[src/rtl/pipeline_pkg.sv]
`default_nettype none
// ============================================================================
// pipeline_pkg : shared types and constants for the pipeline hazard control
// Revision     : 1.0
// ============================================================================
package pipeline_pkg;

  typedef enum logic [1:0] {
    RUN      = 2'd0,
    MEM_WAIT = 2'd1,
    ERROR    = 2'd2
  } state_e;

  localparam logic [4:0] REG_ZERO            = 5'd0;
  localparam int         MEM_TIMEOUT_DEFAULT = 64;

endpackage
`default_nettype wire

[src/rtl/pipeline_hazard_ctrl_if.sv]
`default_nettype none
// ============================================================================
// pipeline_hazard_ctrl_if : hazard controller <-> pipeline signal bundle
// Revision                : 1.0
// ============================================================================
interface pipeline_hazard_ctrl_if #(
  parameter int STALL_CNT_W = 16
);
  logic [4:0]             rs_ID;
  logic [4:0]             rt_ID;
  logic                   uses_rt_ID;
  logic                   MemRead_EX;
  logic [4:0]             Write_register_EX;
  logic                   Branch_MEM;
  logic                   Zero_MEM;
  logic                   Jump_MEM;
  logic                   MemRead_MEM;
  logic                   MemWrite_MEM;
  logic                   dmem_ack;
  logic                   dmem_req;
  logic                   PC_write;
  logic                   IF_ID_write;
  logic                   ID_EX_write;
  logic                   EX_MEM_write;
  logic                   ID_EX_bubble;
  logic                   flush_IF_ID;
  logic                   flush_ID_EX;
  logic                   flush_EX_MEM;
  logic                   PCSrc;
  logic                   mem_error;
  logic [STALL_CNT_W-1:0] stall_count;

  // Controller side
  modport master (
    input  rs_ID, rt_ID, uses_rt_ID, MemRead_EX, Write_register_EX,
           Branch_MEM, Zero_MEM, Jump_MEM, MemRead_MEM, MemWrite_MEM, dmem_ack,
    output dmem_req, PC_write, IF_ID_write, ID_EX_write, EX_MEM_write,
           ID_EX_bubble, flush_IF_ID, flush_ID_EX, flush_EX_MEM, PCSrc,
           mem_error, stall_count
  );

  // Pipeline side
  modport slave (
    output rs_ID, rt_ID, uses_rt_ID, MemRead_EX, Write_register_EX,
           Branch_MEM, Zero_MEM, Jump_MEM, MemRead_MEM, MemWrite_MEM, dmem_ack,
    input  dmem_req, PC_write, IF_ID_write, ID_EX_write, EX_MEM_write,
           ID_EX_bubble, flush_IF_ID, flush_ID_EX, flush_EX_MEM, PCSrc,
           mem_error, stall_count
  );
endinterface
`default_nettype wire

[src/rtl/pipeline_hazard_ctrl_hazard_detect.sv]
`default_nettype none
// ============================================================================
// hazard_detect : combinational load-use compare between EX load and ID sources
// Revision      : 1.0
// ============================================================================
module hazard_detect
  import pipeline_pkg::*;
(
  input  wire logic [4:0] rs_id_i,
  input  wire logic [4:0] rt_id_i,
  input  wire logic       uses_rt_i,
  input  wire logic       mem_read_ex_i,
  input  wire logic [4:0] wr_ex_i,
  output logic            load_use_o
);

  logic w_rs_match;
  logic w_rt_match;

  assign w_rs_match = (wr_ex_i == rs_id_i);
  assign w_rt_match = uses_rt_i && (wr_ex_i == rt_id_i);

  // r0 is hardwired to zero, so a load targeting it never produces a usable value
  assign load_use_o = mem_read_ex_i && (wr_ex_i != REG_ZERO) && (w_rs_match || w_rt_match);

endmodule
`default_nettype wire

[src/rtl/pipeline_hazard_ctrl.sv]
`default_nettype none
// ============================================================================
// pipeline_hazard_ctrl : stall/flush sequencer with dmem wait and timeout watchdog
// Revision             : 1.0
// ============================================================================
module pipeline_hazard_ctrl
  import pipeline_pkg::*;
#(
  parameter int MEM_TIMEOUT = MEM_TIMEOUT_DEFAULT,
  parameter int STALL_CNT_W = 16
) (
  input  wire logic              clk,
  input  wire logic              rst_n,
  pipeline_hazard_ctrl_if.master hz
);

  localparam logic [7:0] c_wait_last = 8'(MEM_TIMEOUT - 1);

  state_e                 state_q, state_d;
  logic [7:0]             wait_cnt_q, wait_cnt_d;
  logic                   mem_error_q, mem_error_d;
  logic [STALL_CNT_W-1:0] stall_cnt_q, stall_cnt_d;

  logic w_mem_op;
  logic w_redirect;
  logic w_load_use;
  logic w_advance;
  logic w_pc_write;

  assign w_mem_op   = hz.MemRead_MEM | hz.MemWrite_MEM;
  assign w_redirect = (hz.Branch_MEM & hz.Zero_MEM) | hz.Jump_MEM;

  hazard_detect u_hazard_detect (
    .rs_id_i       (hz.rs_ID),
    .rt_id_i       (hz.rt_ID),
    .uses_rt_i     (hz.uses_rt_ID),
    .mem_read_ex_i (hz.MemRead_EX),
    .wr_ex_i       (hz.Write_register_EX),
    .load_use_o    (w_load_use)
  );

  // The pipeline may move this cycle unless a data access is still outstanding
  assign w_advance = (state_q == RUN)      ? (!w_mem_op || hz.dmem_ack) :
                     (state_q == MEM_WAIT) ? hz.dmem_ack : 1'b0;

  always_ff @(posedge clk or negedge rst_n) begin
    if (!rst_n) begin
      state_q     <= RUN;
      wait_cnt_q  <= '0;
      mem_error_q <= 1'b0;
      stall_cnt_q <= '0;
    end else begin
      state_q     <= state_d;
      wait_cnt_q  <= wait_cnt_d;
      mem_error_q <= mem_error_d;
      stall_cnt_q <= stall_cnt_d;
    end
  end

  always_comb begin
    state_d     = state_q;
    wait_cnt_d  = wait_cnt_q;
    mem_error_d = mem_error_q;
    case (state_q)
      RUN: begin
        if (w_mem_op && !hz.dmem_ack) begin
          state_d    = MEM_WAIT;
          wait_cnt_d = 8'd1;
        end
      end
      MEM_WAIT: begin
        if (hz.dmem_ack) begin
          state_d    = RUN;
          wait_cnt_d = '0;
        end else if (wait_cnt_q == c_wait_last) begin
          state_d     = ERROR;
          mem_error_d = 1'b1;
        end else begin
          wait_cnt_d = wait_cnt_q + 8'd1;
        end
      end
      ERROR:   state_d = ERROR;
      default: state_d = RUN;
    endcase
  end

  assign stall_cnt_d = (!w_pc_write && (stall_cnt_q != {STALL_CNT_W{1'b1}}))
                     ? stall_cnt_q + 1'b1 : stall_cnt_q;

  always_comb begin
    hz.dmem_req     = 1'b0;
    w_pc_write      = 1'b0;
    hz.IF_ID_write  = 1'b0;
    hz.ID_EX_write  = 1'b0;
    hz.EX_MEM_write = 1'b0;
    hz.ID_EX_bubble = 1'b0;
    hz.flush_IF_ID  = 1'b0;
    hz.flush_ID_EX  = 1'b0;
    hz.flush_EX_MEM = 1'b0;
    hz.PCSrc        = 1'b0;
    if (rst_n && (state_q != ERROR)) begin
      hz.dmem_req = (state_q == MEM_WAIT) || w_mem_op;
      if (w_advance) begin
        if (w_redirect) begin
          w_pc_write      = 1'b1;
          hz.IF_ID_write  = 1'b1;
          hz.ID_EX_write  = 1'b1;
          hz.EX_MEM_write = 1'b1;
          hz.PCSrc        = 1'b1;
          hz.flush_IF_ID  = 1'b1;
          hz.flush_ID_EX  = 1'b1;
          hz.flush_EX_MEM = 1'b1;
        end else if (w_load_use) begin
          hz.ID_EX_write  = 1'b1;
          hz.EX_MEM_write = 1'b1;
          hz.ID_EX_bubble = 1'b1;
        end else begin
          w_pc_write      = 1'b1;
          hz.IF_ID_write  = 1'b1;
          hz.ID_EX_write  = 1'b1;
          hz.EX_MEM_write = 1'b1;
        end
      end
    end
  end

  assign hz.PC_write    = w_pc_write;
  assign hz.mem_error   = mem_error_q;
  assign hz.stall_count = stall_cnt_q;

endmodule
`default_nettype wire

[src/flat_wrapper.sv]
// flat-port wrapper written by rule: the top's interface ports become plain ports
module pipeline_hazard_ctrl_flat import pipeline_pkg::*;
#(
  parameter int MEM_TIMEOUT = MEM_TIMEOUT_DEFAULT,
  parameter int STALL_CNT_W = 16
)
  (clk, rst_n, hz_rs_ID, hz_rt_ID, hz_uses_rt_ID, hz_MemRead_EX, hz_Write_register_EX, hz_Branch_MEM, hz_Zero_MEM, hz_Jump_MEM, hz_MemRead_MEM, hz_MemWrite_MEM, hz_dmem_ack, hz_dmem_req, hz_PC_write, hz_IF_ID_write, hz_ID_EX_write, hz_EX_MEM_write, hz_ID_EX_bubble, hz_flush_IF_ID, hz_flush_ID_EX, hz_flush_EX_MEM, hz_PCSrc, hz_mem_error, hz_stall_count);
  pipeline_hazard_ctrl_if #(.STALL_CNT_W(STALL_CNT_W)) hz_i ();
  input  wire logic clk;
  input  wire logic rst_n;
  input wire logic [$bits(hz_i.rs_ID)-1:0] hz_rs_ID;
  input wire logic [$bits(hz_i.rt_ID)-1:0] hz_rt_ID;
  input wire logic [$bits(hz_i.uses_rt_ID)-1:0] hz_uses_rt_ID;
  input wire logic [$bits(hz_i.MemRead_EX)-1:0] hz_MemRead_EX;
  input wire logic [$bits(hz_i.Write_register_EX)-1:0] hz_Write_register_EX;
  input wire logic [$bits(hz_i.Branch_MEM)-1:0] hz_Branch_MEM;
  input wire logic [$bits(hz_i.Zero_MEM)-1:0] hz_Zero_MEM;
  input wire logic [$bits(hz_i.Jump_MEM)-1:0] hz_Jump_MEM;
  input wire logic [$bits(hz_i.MemRead_MEM)-1:0] hz_MemRead_MEM;
  input wire logic [$bits(hz_i.MemWrite_MEM)-1:0] hz_MemWrite_MEM;
  input wire logic [$bits(hz_i.dmem_ack)-1:0] hz_dmem_ack;
  output wire logic [$bits(hz_i.dmem_req)-1:0] hz_dmem_req;
  output wire logic [$bits(hz_i.PC_write)-1:0] hz_PC_write;
  output wire logic [$bits(hz_i.IF_ID_write)-1:0] hz_IF_ID_write;
  output wire logic [$bits(hz_i.ID_EX_write)-1:0] hz_ID_EX_write;
  output wire logic [$bits(hz_i.EX_MEM_write)-1:0] hz_EX_MEM_write;
  output wire logic [$bits(hz_i.ID_EX_bubble)-1:0] hz_ID_EX_bubble;
  output wire logic [$bits(hz_i.flush_IF_ID)-1:0] hz_flush_IF_ID;
  output wire logic [$bits(hz_i.flush_ID_EX)-1:0] hz_flush_ID_EX;
  output wire logic [$bits(hz_i.flush_EX_MEM)-1:0] hz_flush_EX_MEM;
  output wire logic [$bits(hz_i.PCSrc)-1:0] hz_PCSrc;
  output wire logic [$bits(hz_i.mem_error)-1:0] hz_mem_error;
  output wire logic [$bits(hz_i.stall_count)-1:0] hz_stall_count;
  assign hz_i.rs_ID = hz_rs_ID;
  assign hz_i.rt_ID = hz_rt_ID;
  assign hz_i.uses_rt_ID = hz_uses_rt_ID;
  assign hz_i.MemRead_EX = hz_MemRead_EX;
  assign hz_i.Write_register_EX = hz_Write_register_EX;
  assign hz_i.Branch_MEM = hz_Branch_MEM;
  assign hz_i.Zero_MEM = hz_Zero_MEM;
  assign hz_i.Jump_MEM = hz_Jump_MEM;
  assign hz_i.MemRead_MEM = hz_MemRead_MEM;
  assign hz_i.MemWrite_MEM = hz_MemWrite_MEM;
  assign hz_i.dmem_ack = hz_dmem_ack;
  assign hz_dmem_req = hz_i.dmem_req;
  assign hz_PC_write = hz_i.PC_write;
  assign hz_IF_ID_write = hz_i.IF_ID_write;
  assign hz_ID_EX_write = hz_i.ID_EX_write;
  assign hz_EX_MEM_write = hz_i.EX_MEM_write;
  assign hz_ID_EX_bubble = hz_i.ID_EX_bubble;
  assign hz_flush_IF_ID = hz_i.flush_IF_ID;
  assign hz_flush_ID_EX = hz_i.flush_ID_EX;
  assign hz_flush_EX_MEM = hz_i.flush_EX_MEM;
  assign hz_PCSrc = hz_i.PCSrc;
  assign hz_mem_error = hz_i.mem_error;
  assign hz_stall_count = hz_i.stall_count;
  pipeline_hazard_ctrl #(.MEM_TIMEOUT(MEM_TIMEOUT), .STALL_CNT_W(STALL_CNT_W)) u_core (.clk(clk), .rst_n(rst_n), .hz(hz_i));
endmodule
[config.mk]
export PLATFORM = ihp-sg13g2
export DESIGN_NAME = pipeline_hazard_ctrl_flat
export DESIGN_NICKNAME = d
export VERILOG_FILES = /design/src/rtl/pipeline_pkg.sv /design/src/rtl/pipeline_hazard_ctrl_if.sv /design/src/rtl/pipeline_hazard_ctrl_hazard_detect.sv /design/src/rtl/pipeline_hazard_ctrl.sv /design/src/flat_wrapper.sv
export SDC_FILE = /design/constraint.sdc
export NUM_CORES = 1
export LEC_CHECK = 0
export BUFFER_PORTS_ARGS = -buffer_cell sg13g2_buf_2
export CAP_MARGIN = 40
export CORE_MARGIN = 20
export CORE_UTILIZATION = 52
export DETAILED_ROUTE_END_ITERATION = 7
export PLACE_DENSITY = 0.81
export SYNTH_ARGS = -nofsm -noshare
export SYNTH_HDL_FRONTEND = slang
export SYNTH_SLANG_ARGS = --single-unit
[constraint.sdc]
create_clock -name clk -period 1.34 [get_ports clk]
set_input_delay 0.134 -clock clk [delete_from_list [all_inputs] [get_ports clk]]
set_output_delay 0.134 -clock clk [all_outputs]
set_load 0.05 [all_outputs]
# Yosys cells after proc, flatten, opt, wreduce, memory -nomap -nowiden

Cells that the tools add are included.

Register bits: 27
Bits in latches: 0
RAM bits: 0
Bits in read-only memories: 0
Input port bits: 25
Output and inout bits: 27
Logic and storage cells: 62
Memories: 0

Add/subtract/negate cells: 2
$mul: 0
Div/mod/pow operators: 0
Order comparisons: 0
Equality and inequality tests: 10
Shifts and indexed selects: 0
Muxes and demuxes: 24
Bitwise gates (word level): 4
Reductions and logical operators: 18

Operator list:

| kind                                           | count |
|---|---|
| two-way mux 8 bit                              | 3 |
| adder 16 x 1 -> 16 bit (second input constant) | 1 |
| two-way mux 1 bit                              | 16 |
| != test 16 bit (second input constant)         | 1 |
| one-hot mux 8 bit (2 select lines)             | 1 |
| == test 5 bit                                  | 2 |
| adder 8 x 1 -> 8 bit (second input constant)   | 1 |
| == test 8 x 6 -> 1 bit (second input constant) | 1 |
| logical AND 1 bit                              | 6 |
| two-way mux 2 bit                              | 3 |
| one-hot mux 2 bit (3 select lines)             | 1 |
| AND reduction 3 bit                            | 2 |
| nonzero test 5 bit                             | 1 |
| != test 2 bit (second input constant)          | 2 |
| zero test 1 bit                                | 3 |
| logical OR 1 bit                               | 3 |
| != test 3 x 2 -> 1 bit (second input constant) | 1 |
| != test 3 bit (second input constant)          | 1 |
| == test 2 x 1 -> 1 bit (second input constant) | 1 |
| == test 2 bit (second input constant)          | 1 |
| zero test 2 bit                                | 1 |
| bitwise OR 1 bit                               | 2 |
| AND reduction 2 bit                            | 1 |
| nonzero test 2 bit                             | 1 |
| 2 further kinds                                | 2 |

# Depth between registers and ports, before layout

Gate-level depths: netlist (run 1).

Depth after elaboration: 10
Gate-level depth with buffers: 8
Gate-level depth less buffers: 6

# Modules after synthesis

A second synthesis (run 1) with hierarchy kept.

Cells, all modules: 168
Area, all modules: 2774.2 sq um

Modules (own cells, without submodules):

| module               | times used | cells an instance | area each (sq um) | sequential area each (sq um) |
|---|---|---|---|---|
| pipeline_hazard_ctrl | 1          | 151               | 2545.6            | 1322.7 |
| hazard_detect        | 1          | 17                | 228.6             | 0.0 |

# Least setup slack after synthesis (run 1)

OpenSTA, ideal clock, no wires.

Kind: flip-flop to output port
From: register u_core.state_q[0]
To: output hz_PC_write
Arrival time: 1.352 ns
Slack: -0.146 ns
Stages on the path, launching flop included: 9
Buffers on the path: 3
Cell sequence: dfrbpq_1 > nor3_1 > o21ai_1 > inv_1 > o21ai_1 > buf_4 > buf_8 > inv_1 > buf_1

Cells in the longest elaborated chain, start to end: 5

Ends and longest elaborated chain:

| what                   | RTL line                   | source |
|---|---|---|
| start, declared        | pipeline_hazard_ctrl.sv:19 | `state_e state_q, state_d;` |
| start signal, assigned | pipeline_hazard_ctrl.sv:53 | `state_q <= state_d;` |
| == test 2 x 1 -> 1 bit | pipeline_hazard_ctrl.sv:44 | `(state_q == MEM_WAIT) ? hz.dmem_ack : 1'b0;` |
| two-way mux 1 bit      | pipeline_hazard_ctrl.sv:44 |  |
| two-way mux 1 bit      | pipeline_hazard_ctrl.sv:43 | `assign w_advance = (state_q == RUN) ? (!w_mem_op \|\| hz.dmem_ack) :` |
| two-way mux 1 bit      | --                         |  |
| two-way mux 1 bit *    | --                         |  |
| end, declared          | flat_wrapper.sv:23         | `output wire logic [$bits(hz_i.PC_write)-1:0] hz_PC_write;` |

Mark *: on every way between the ends. The rest lies on a longest branch, timed or not.

# Final worst setup path (run 1)

From: register u_core.state_q[0]
To: output hz_PC_write

Cells in the longest elaborated chain, start to end: 5

Ends and longest elaborated chain:

| what                   | RTL line                    | source |
|---|---|---|
| == test 2 x 1 -> 1 bit | pipeline_hazard_ctrl.sv:44  |  |
| two-way mux 1 bit      | pipeline_hazard_ctrl.sv:44  |  |
| two-way mux 1 bit      | pipeline_hazard_ctrl.sv:43  |  |
| two-way mux 1 bit      | pipeline_hazard_ctrl.sv:103 | `if (w_advance) begin` |
| two-way mux 1 bit *    | pipeline_hazard_ctrl.sv:101 | `if (rst_n && (state_q != ERROR)) begin` |

Marks and branches as above.

==> flow_metrics.py, run 1 <==
metrics = {
    "floorplan": {
        "ioPinCount": 52,
        "n_tap_cell": 0,
        "die_height_um": 113,
        "dieArea_mm2": 0.0129,
        "chipWidth_um": 113,
        "row_count": 18,
        "start_util": 0.565,
        "core-area_mm2": 0.00496,
    },
    "clock_network": {
        "cts_tree": "built",
        "cts-root-buf": "buf_4",
        "clk_pin_slew_ns": 0.05,
        "numCtsBuffers": 5,
        "clock_path_buffers": 2,
        "clock_sinks": 27,
        "cts-htree-levels": 2,
        "insertion_delay_ns": 0.20,
        "cts_hold_buf": 0,
    },
    "logic_synthesis": {
        "synth_compound_area_frac": 0.105,
        "synth-xor-area-share": 0.109,
        "ys.flop_type": "dfrbpq_1",
        "synth_cells": 172,
        "yosys_warnings": 1,
        "synth_comb_area_leader": "simple AND/OR/NAND/NOR gates",
        "syn_area_mm2": 0.00281,
        "synth.distinct_cells": 29,
        "syn-num-nets": 197,
        "synth.area.mux_share": 0.0259,
        "synth-seq-cells": 27,
        "yosys.area_share.simple": 0.241,
        "avgSynthCellArea_um2": 16.3,
        "ys_seq_area_frac": 0.472,
    },
    "final_layout": {
        "postLayoutCellArea_mm2": 0.00338,
        "layout_commonest_cell": "buf_2",
        "multi_input_area_mm2": 0.00136,
        "fin_cells": 235,
        "nNetsFinal": 261,
        "diodes": 0,
        "layout_common_cells": "53 x buf_2, 26 x dfrbpq_1, 19 x o21ai_1",
        "final_layout_size_suffix_gt1_frac": 0.281,
        "nFillCells": 259,
        "area_delta_synth_final_pct": 20.6,
        "register_area_mm2": 0.00132,
    },
    "pwr": {
        "power_frac_comb": 0.244,
        "pwr-share-clk": 0.141,
        "power.density_mw_per_mm2": 646,
        "vdd_ir_drop_max_uv": 3100,
        "p_int_mw": 1.58,
        "leakagePower_nw": 116,
        "sw_frac_of_total": 0.276,
        "pwr-share-seq": 0.615,
        "p_sw_mw": 0.602,
    },
    "grt": {
        "grtUsageTotal": 0.0681,
        "antenna_found_initial": 0,
        "grt_max_degree": 9,
        "gr-total-overflow": 0,
        "grt_pass1_wl_mm": 9.46,
        "grt_pass1_vias": 1438,
    },
    "hold_path": {
        "min-delay-start": "hz_dmem_ack",
        "min_path_type": "in2reg",
        "hold_depth": 2,
    },
    "setup_path": {
        "worstPathArrival_ns": 1.14,
        "setup.worst_path.end_class": "primary output",
        "r2r_cells": 8,
        "start_kind": "register",
        "critPathRequiredTime_ns": 1.21,
        "worstSetupPathType": "reg2out",
        "crit_start": "u_core.state_q[0]",
        "r2r-start": "u_core.state_q[0]",
        "cp_max_fo": 6,
    },
    "placed_design": {
        "dp_slack_ns": -0.0166,
        "dpl_cell_area_mm2": 0.00329,
        "place_congestion": 0.506,
        "port_buffers": 51,
        "place_inst": 228,
        "hpwl_mm": 4.96,
    },
    "routing": {
        "first_iter_violations": 95,
        "via_count": 1434,
        "drc": 0,
        "viasPerCell": 6.10,
        "ant_nets": 0,
        "firstDrtPassIters": 4,
        "wl_per_cell_um": 25.9,
        "wl_mm": 6.08,
    },
    "timing": {
        "drv_fanout": 0,
        "holdWs_ns": 0.107,
        "setup_viol": 0,
        "finalCritPeriodShare": 0.952,
        "layout_setup_ws_ns": 0.0650,
        "period_needed_ns": 1.28,
        "skew_ns": 0.00841,
        "fin_tns_setup_ns": 0,
        "max_freq_mhz": 784,
        "maxSlewViolCount": 0,
        "max_slew_margin": 0.915,
        "worst_slew_pin_slew_ns": 0.213,
        "rsz0062_at_grt": "true",
        "hold_viol": 0,
    },
    "status": {
        "status": "completed",
    },
    "run": {
        "cap_violations": 0,
    },
}
==> state kept, by name (all words and copies together), names as in the netlist <==
signal,flops
u_core.wait_cnt_q,8
u_core.state_q,2
u_core.hz.stall_count,16
u_core.hz.mem_error,1
==> worst max-delay path, cell delays in order, from the launching register on <==
cell      delay (ns)
dfrbpq_2        0.22
nor3_2          0.13
o21ai_1         0.10
inv_2           0.05
o21ai_1         0.08
buf_2           0.10
buf_1           0.09
inv_2           0.03
buf_2           0.14
==> through the flow <==
stage	total power [mW]	util
2_1_floorplan	1.71	-
3_3_place_gp	1.87	0.662
3_5_place_dp	1.89	0.662
4_1_cts	2.20	0.681
5_1_grt	2.27	0.681
6_report	2.18	0.681
==> path summary, 6_finish.rpt <==
path                                        endpoint  slack [ns]
max                                      hz_PC_write        0.06
min                                u_core.state_q[0]        0.11
max reg2reg                u_core.hz.stall_count[14]        0.10
min reg2reg                     u_core.wait_cnt_q[5]        0.29
max in group asynchronous   u_core.hz.stall_count[2]        0.71
min in group asynchronous       u_core.wait_cnt_q[4]        0.17
==> synthesized netlist by cell type, types with 2 or more instances <==
| master | instances | area [um2] |
|---|---|---|
| o21ai_1 | 19 | 172 |
| nand2_1 | 8 | 58.1 |
| nand4_1 | 10 | 109 |
| nor3_1 | 2 | 18.1 |
| and3_1 | 2 | 25.4 |
| a21oi_1 | 11 | 99.8 |
| dfrbpq_1 | 27 | 1320 |
| nand2b_1 | 6 | 54.4 |
| nand3_1 | 9 | 81.6 |
| inv_1 | 8 | 43.5 |
| buf_1 | 7 | 50.8 |
| and2_1 | 8 | 72.6 |
| nor2_1 | 11 | 79.8 |
| xnor2_1 | 11 | 160 |
| nor2b_1 | 6 | 54.4 |
| mux2_1 | 4 | 72.6 |
| nor4_1 | 2 | 21.8 |
| xor2_1 | 10 | 145 |
==> routing by layer <==
| layer | vias to the layer above | global-route usage | wire [um] |
|---|---|---|---|
| Metal1 | 740 | - | - |
| Metal2 | 644 | 0.195 | 3530 |
| Metal3 | 48 | 0.0864 | 2170 |
| Metal4 | 2 | 0.00570 | 372 |
| Metal5 | - | 0 | 6 |
==> kinds of logic after synthesis <==
logic type / after synthesis
AO/OA/AOI/OAI: 32
XOR/XNOR: 21
buffers and inverters: 17
flip-flops: 27
multiplexers: 4
AND/OR/NAND/NOR: 71
==> what timing repair did <==
action,in CTS,in global routing
setup buffers,1,0
gates cloned,0,0
resized for setup,1,1
pin swaps,0,0
setup endpoints to repair,2,4
==> power by group through the flow <==
stage | sequential (mW) | combinational (mW) | clock [mW]
detailed placement | 1.36 | 0.530 | 0
floorplan | 1.51 | 0.195 | 0
CTS | 1.34 | 0.534 | 0.319
global route | 1.36 | 0.565 | 0.350
global placement | 1.35 | 0.522 | 0
finish | 1.34 | 0.532 | 0.308
==> layout make-up <==
| type | instances | share of cell area |
|---|---|---|
| Timing Repair Buffer | 66 | 0.170 |
| Sequential cell | 27 | 0.392 |
| Clock buffer | 5 | 0.0215 |
| Inverter | 8 | 0.0139 |
| Clock inverter | 1 | 0.00161 |
| Multi-Input combinational cell | 128 | 0.401 |
No activity file was read; power rests on OpenSTA's default activity.
==> inputs of run 2 (changes only) <==
- CORE_UTILIZATION: 52 -> 56
- PLACE_DENSITY: 0.81 -> 0.86
- clock period: 1.34 -> 1.6 ns (I/O delays scaled with it)
==> flow_metrics.py, run 2 (synthesized netlist as in run 1, its figures left out) <==
metrics = {
    "status": {
        "status": "completed",
    },
    "floorplan": {
        "die_height_um": 111,
        "dieArea_mm2": 0.0123,
        "n_tap_cell": 0,
        "start_util": 0.584,
        "ioPinCount": 52,
        "core-area_mm2": 0.00480,
        "chipWidth_um": 111,
        "row_count": 18,
    },
    "pwr": {
        "power_frac_comb": 0.240,
        "pwr-share-clk": 0.140,
        "p_total_mw": 1.81,
        "p_sw_mw": 0.489,
        "pwr-share-seq": 0.620,
        "power.density_mw_per_mm2": 545,
        "leakagePower_nw": 107,
        "vdd_ir_drop_max_uv": 3620,
        "p_int_mw": 1.32,
        "sw_frac_of_total": 0.270,
    },
    "final_layout": {
        "layout_common_cells": "51 x buf_2, 27 x dfrbpq_1, 19 x o21ai_1",
        "nNetsFinal": 255,
        "largest_register_ffs": 16,
        "multi_input_area_mm2": 0.00135,
        "register_area_mm2": 0.00132,
        "area_delta_synth_final_pct": 18.4,
        "layout_commonest_cell": "buf_2",
        "diodes": 0,
        "final_layout_size_suffix_gt1_frac": 0.262,
        "nFillCells": 253,
    },
    "timing": {
        "max_freq_mhz": 700,
        "skew_ns": 0.00678,
        "worst_slew_pin_slew_ns": 0.321,
        "setup_viol": 0,
        "period_needed_ns": 1.43,
        "maxSlewViolCount": 0,
        "max_slew_margin": 0.872,
        "drv_fanout": 0,
        "rsz0062_at_grt": "false",
        "hold_viol": 0,
        "finalCritPeriodShare": 0.893,
        "fin_tns_setup_ns": 0,
    },
    "routing": {
        "drc": 0,
        "wl_per_cell_um": 23.0,
        "wl_metal3_mm": 2.09,
        "wl_mm": 5.28,
        "firstDrtPassIters": 4,
        "ant_nets": 0,
        "first_iter_violations": 58,
        "viasPerCell": 5.77,
        "routedLengthmetal2_mm": 3.12,
        "via_count": 1322,
        "wl_metal4_um": 70,
    },
    "setup_path": {
        "critPathRequiredTime_ns": 1.44,
        "cp_max_fo": 7,
        "setup.worst_path.end_class": "primary output",
        "worstSetupPathType": "reg2out",
        "start_kind": "register",
        "ff2ff_setup_slack_ns": 0.21,
        "worstPathArrival_ns": 1.27,
        "crit_chain": "nor3_1 -> o21ai_1 -> inv_1 -> o21ai_1 -> inv_1 -> buf_2",
        "max_stage_delay_ns": 0.23,
        "crit_path_top_delay_cell": "dfrbpq_1",
    },
    "clock_network": {
        "cts_hold_buf": 0,
        "cts-root-buf": "buf_4",
        "clock_sinks": 27,
        "clk_pin_slew_ns": 0.05,
        "clock_path_buffers": 2,
        "cts_tree": "built",
        "cts_setup_buffers": 0,
        "cts-htree-levels": 2,
        "insertion_delay_ns": 0.19,
        "cts_resized": 0,
        "numCtsBuffers": 5,
    },
    "placed_design": {
        "hpwl_mm": 4.43,
        "place_congestion": 0.505,
        "port_buffers": 51,
    },
    "grt": {
        "grt_max_degree": 9,
        "gr-total-overflow": 0,
        "grtUsageTotal": 0.0606,
        "grt_pass1_vias": 1302,
        "antenna_found_initial": 0,
        "grt_pass1_wl_mm": 8.24,
    },
    "run": {
        "cap_violations": 0,
    },
    "hold_path": {
        "min_path_type": "in2reg",
    },
}
## run 2: stage by stage
step / utilization / worst slack [ns] / hold WS [ns] / cell area (um2) / cells
4_1_cts: 0.692 / 0.163 / 0.127 / 3320 / 229
3_3_place_gp: 0.676 / 0.146 / 0.273 / 3240 / 223
5_1_grt: 0.692 / 0.0299 / 0.124 / 3320 / 229
3_5_place_dp: 0.676 / 0.0811 / 0.277 / 3240 / 223
2_1_floorplan: - / 0.0881 / 0.221 / 2810 / 172
6_report: 0.692 / 0.171 / 0.135 / 3320 / 229
## run 2: critical path: cells and delay by family, from the launching register on
kind	cells	cell delay [ns]
AO/OA/AOI/OAI	2	0.34
flip-flops	1	0.23
buffers and inverters	3	0.33
AND/OR/NAND/NOR	1	0.17
## run 2: final timing paths
path | from | endpoint | depth (start not counted)
worst max-delay path | u_core.state_q[0] | hz_IF_ID_write | 6
worst min-delay path | hz_dmem_ack | u_core.state_q[0] | 2
worst max register to register | u_core.state_q[0] | u_core.hz.stall_count[3] | 7
worst min register to register | u_core.hz.stall_count[7] | u_core.hz.stall_count[7] | 1
max in group asynchronous | rst_n | u_core.hz.stall_count[3] | 3
min in group asynchronous | rst_n | u_core.wait_cnt_q[2] | 1
## run 2: layer usage
layer	vias to the layer above	track usage	share of wire
Metal5	-	0	0
Metal4	0	0	0.013
Metal3	18	0.0859	0.40
Metal2	578	0.168	0.59
Metal1	726	-	-
## run 2: power by group through the flow
stage               combinational, mW  sequential [mW]  clock [mW]
floorplan                       0.162             1.26           0
global placement                0.432             1.14           0
detailed placement              0.438             1.14           0
CTS                             0.439             1.13       0.256
global route                    0.464             1.14       0.274
finish                          0.434             1.12       0.253
## run 2: final cells by class
class	count	share of cell area
timing repair buffer	60	0.159
clock inverter	1	0.00164
multi-input combinational	128	0.406
sequential	27	0.398
inverter	8	0.0131
clock buffer	5	0.0218
==> inputs of run 3 (changes only) <==
- HOLD_SLACK_MARGIN: not set -> 0.02
- PLACE_DENSITY: 0.86 -> 0.87
- SYNTH_HIERARCHICAL: not set -> 1
==> flow_metrics.py, run 3 <==
metrics = {
    "final_layout": {
        "area_delta_synth_final_pct": 18.9,
        "layout_commonest_cell": "buf_2",
        "nNetsFinal": 252,
        "multi_input_area_mm2": 0.00134,
        "layout_common_cells": "51 x buf_2, 27 x dfrbpq_1, 19 x a21oi_1",
        "final_layout_size_suffix_gt1_frac": 0.265,
        "largest_register_ffs": 16,
        "register_area_mm2": 0.00132,
        "postLayoutCellArea_mm2": 0.00330,
        "nFillCells": 205,
        "diodes": 0,
    },
    "placed_design": {
        "dpl_cell_area_mm2": 0.00322,
        "place_congestion": 0.551,
        "hpwl_mm": 4.66,
        "port_buffers": 51,
    },
    "pwr": {
        "p_total_mw": 1.75,
        "vdd_ir_drop_max_uv": 6460,
        "leakagePower_nw": 93.8,
        "power.density_mw_per_mm2": 529,
    },
    "routing": {
        "drc": 0,
        "wl_mm": 5.63,
        "viasPerCell": 6.04,
        "wl_metal4_um": 145,
        "routedLengthmetal2_mm": 3.16,
        "firstDrtPassIters": 4,
        "first_iter_violations": 71,
        "wl_per_cell_um": 24.9,
        "via_count": 1365,
        "wl_metal3_mm": 2.32,
        "ant_nets": 0,
    },
    "floorplan": {
        "row_count": 17,
        "start_util": 0.616,
        "chipWidth_um": 110,
        "n_tap_cell": 0,
        "dieArea_mm2": 0.0122,
        "die_height_um": 110,
        "ioPinCount": 52,
        "core-area_mm2": 0.00450,
    },
    "clock_network": {
        "clock_sinks": 27,
        "cts_hold_buf": 0,
        "cts-root-buf": "buf_4",
        "cts_setup_buffers": 0,
        "cts_resized": 0,
        "cts_tree": "built",
        "clock_path_buffers": 2,
        "insertion_delay_ns": 0.19,
        "clk_pin_slew_ns": 0.05,
        "numCtsBuffers": 5,
        "cts-htree-levels": 2,
    },
    "setup_path": {
        "setup.worst_path.end_class": "primary output",
        "start_kind": "input port",
        "worstPathArrival_ns": 1.32,
        "worstSetupPathType": "in2out",
        "critPathRequiredTime_ns": 1.44,
        "cp_max_fo": 8,
    },
    "grt": {
        "grt_pass1_vias": 1392,
        "grtUsageTotal": 0.0669,
        "grt_pass1_wl_mm": 9.30,
        "antenna_found_initial": 0,
        "gr-total-overflow": 0,
        "grt_max_degree": 9,
    },
    "logic_synthesis": {
        "synth_most_common_cell": "dfrbpq_1",
        "ys_top_cells_by_count": "27 x dfrbpq_1, 19 x a21oi_1, 12 x nor2_1",
        "yosysTopAreaCell": "dfrbpq_1",
        "avgSynthCellArea_um2": 16.5,
        "synth_top_cell_area_share": 0.477,
        "synthTopCellsByArea": "dfrbpq_1 48%, a21oi_1 6.2%, xnor2_1 4.7%, xor2_1 4.7%, nor2_1 3.1%",
        "ys.flop_type": "dfrbpq_1",
        "synth.distinct_cells": 30,
        "syn-num-nets": 193,
        "yosys_warnings": 5,
        "ys_seq_area_frac": 0.477,
        "synth_cells": 168,
        "syn_area_mm2": 0.00277,
        "synth-seq-cells": 27,
    },
    "timing": {
        "maxSlewViolCount": 0,
        "max_slew_margin": 0.872,
        "hold_viol": 0,
        "max_freq_mhz": 674,
        "rsz0062_at_grt": "false",
        "drv_fanout": 0,
        "setup_viol": 0,
        "period_needed_ns": 1.48,
        "worst_slew_pin_slew_ns": 0.321,
        "finalCritPeriodShare": 0.928,
        "holdWs_ns": 0.149,
        "skew_ns": 0.00373,
    },
    "status": {
        "status": "completed",
    },
    "hold_path": {
        "min_path_type": "in2async",
    },
    "run": {
        "cap_violations": 0,
    },
}
-- run 3: cell types whose count changed after synthesis, moves of 2 or more --
cell	change
mux2_1	-3
a221oi_1	+2
a21oi_1	+8
nor3_1	+5
xnor2_1	-2
and4_1	+4
nand4_1	-7
nor2b_1	+2
nand2b_1	-2
o21ai_1	-11
buf_1	-2
or3_1	+4
-- run 3: final cells by class --
| cell class | count | area share |
|---|---|---|
| clock buffer | 5 | 0.0220 |
| clock inverter | 1 | 0.00165 |
| inverter | 7 | 0.0116 |
| multi-input combinational | 127 | 0.406 |
| sequential | 27 | 0.401 |
| timing repair buffer | 59 | 0.158 |
-- run 3: metal layers --
metal   up-vias  part of all wire  track usage
Metal5        -                 0            0
Metal2      616              0.56        0.186
Metal1      722                 -            -
Metal3       27              0.41       0.0936
Metal4        0             0.026            0
-- run 3: final timing paths --
path                                          from                   endpoint  slack [ns]  cells past startpoint
max in group asynchronous                    rst_n   u_core/hz.stall_count[3]        0.66                      4
hold / removal                               rst_n          u_core/state_q[1]        0.15                      1
hold reg to reg                u_core/hz.mem_error        u_core/hz.mem_error        0.29                      1
min in group clk               u_core/hz.mem_error        u_core/hz.mem_error        0.29                      1
setup reg to reg                 u_core/state_q[0]  u_core/hz.stall_count[14]        0.23                      7
setup / recovery           hz_Write_register_EX[4]             hz_IF_ID_write        0.12                      7
-- run 3: power breakdown --
group	total, mW	internal, mW	switching, mW
Sequential	1.11	1.03	0.0761
Combinational	0.383	0.125	0.258
Clock	0.253	0.117	0.136
-- run 3: through the flow --
| step | util | TNS (ns) | setup slack (ns) | std cells |
|---|---|---|---|---|
| 2_1_floorplan | - | 0 | 0.137 | 168 |
| 3_3_place_gp | 0.715 | 0 | 0.0760 | 220 |
| 3_5_place_dp | 0.715 | -0.00299 | -0.00299 | 220 |
| 4_1_cts | 0.732 | 0 | 0.108 | 226 |
| 5_1_grt | 0.732 | 0 | 0.0320 | 226 |
| 6_report | 0.732 | 0 | 0.116 | 226 |
-- run 3: cell families after synthesis --
family | share of synthesized area
compound gates | 0.108
xor+xnor | 0.0942
buf+inv | 0.0405
flops | 0.477
mux | 0.00654
simple gates | 0.274
-- run 3: critical path, stage by stage --
cell and delay [ns]:
buf_2 0.08, or4_2 0.25, o21ai_1 0.10, a21oi_1 0.07, a221oi_1 0.26, buf_1 0.22
buf_2 0.19
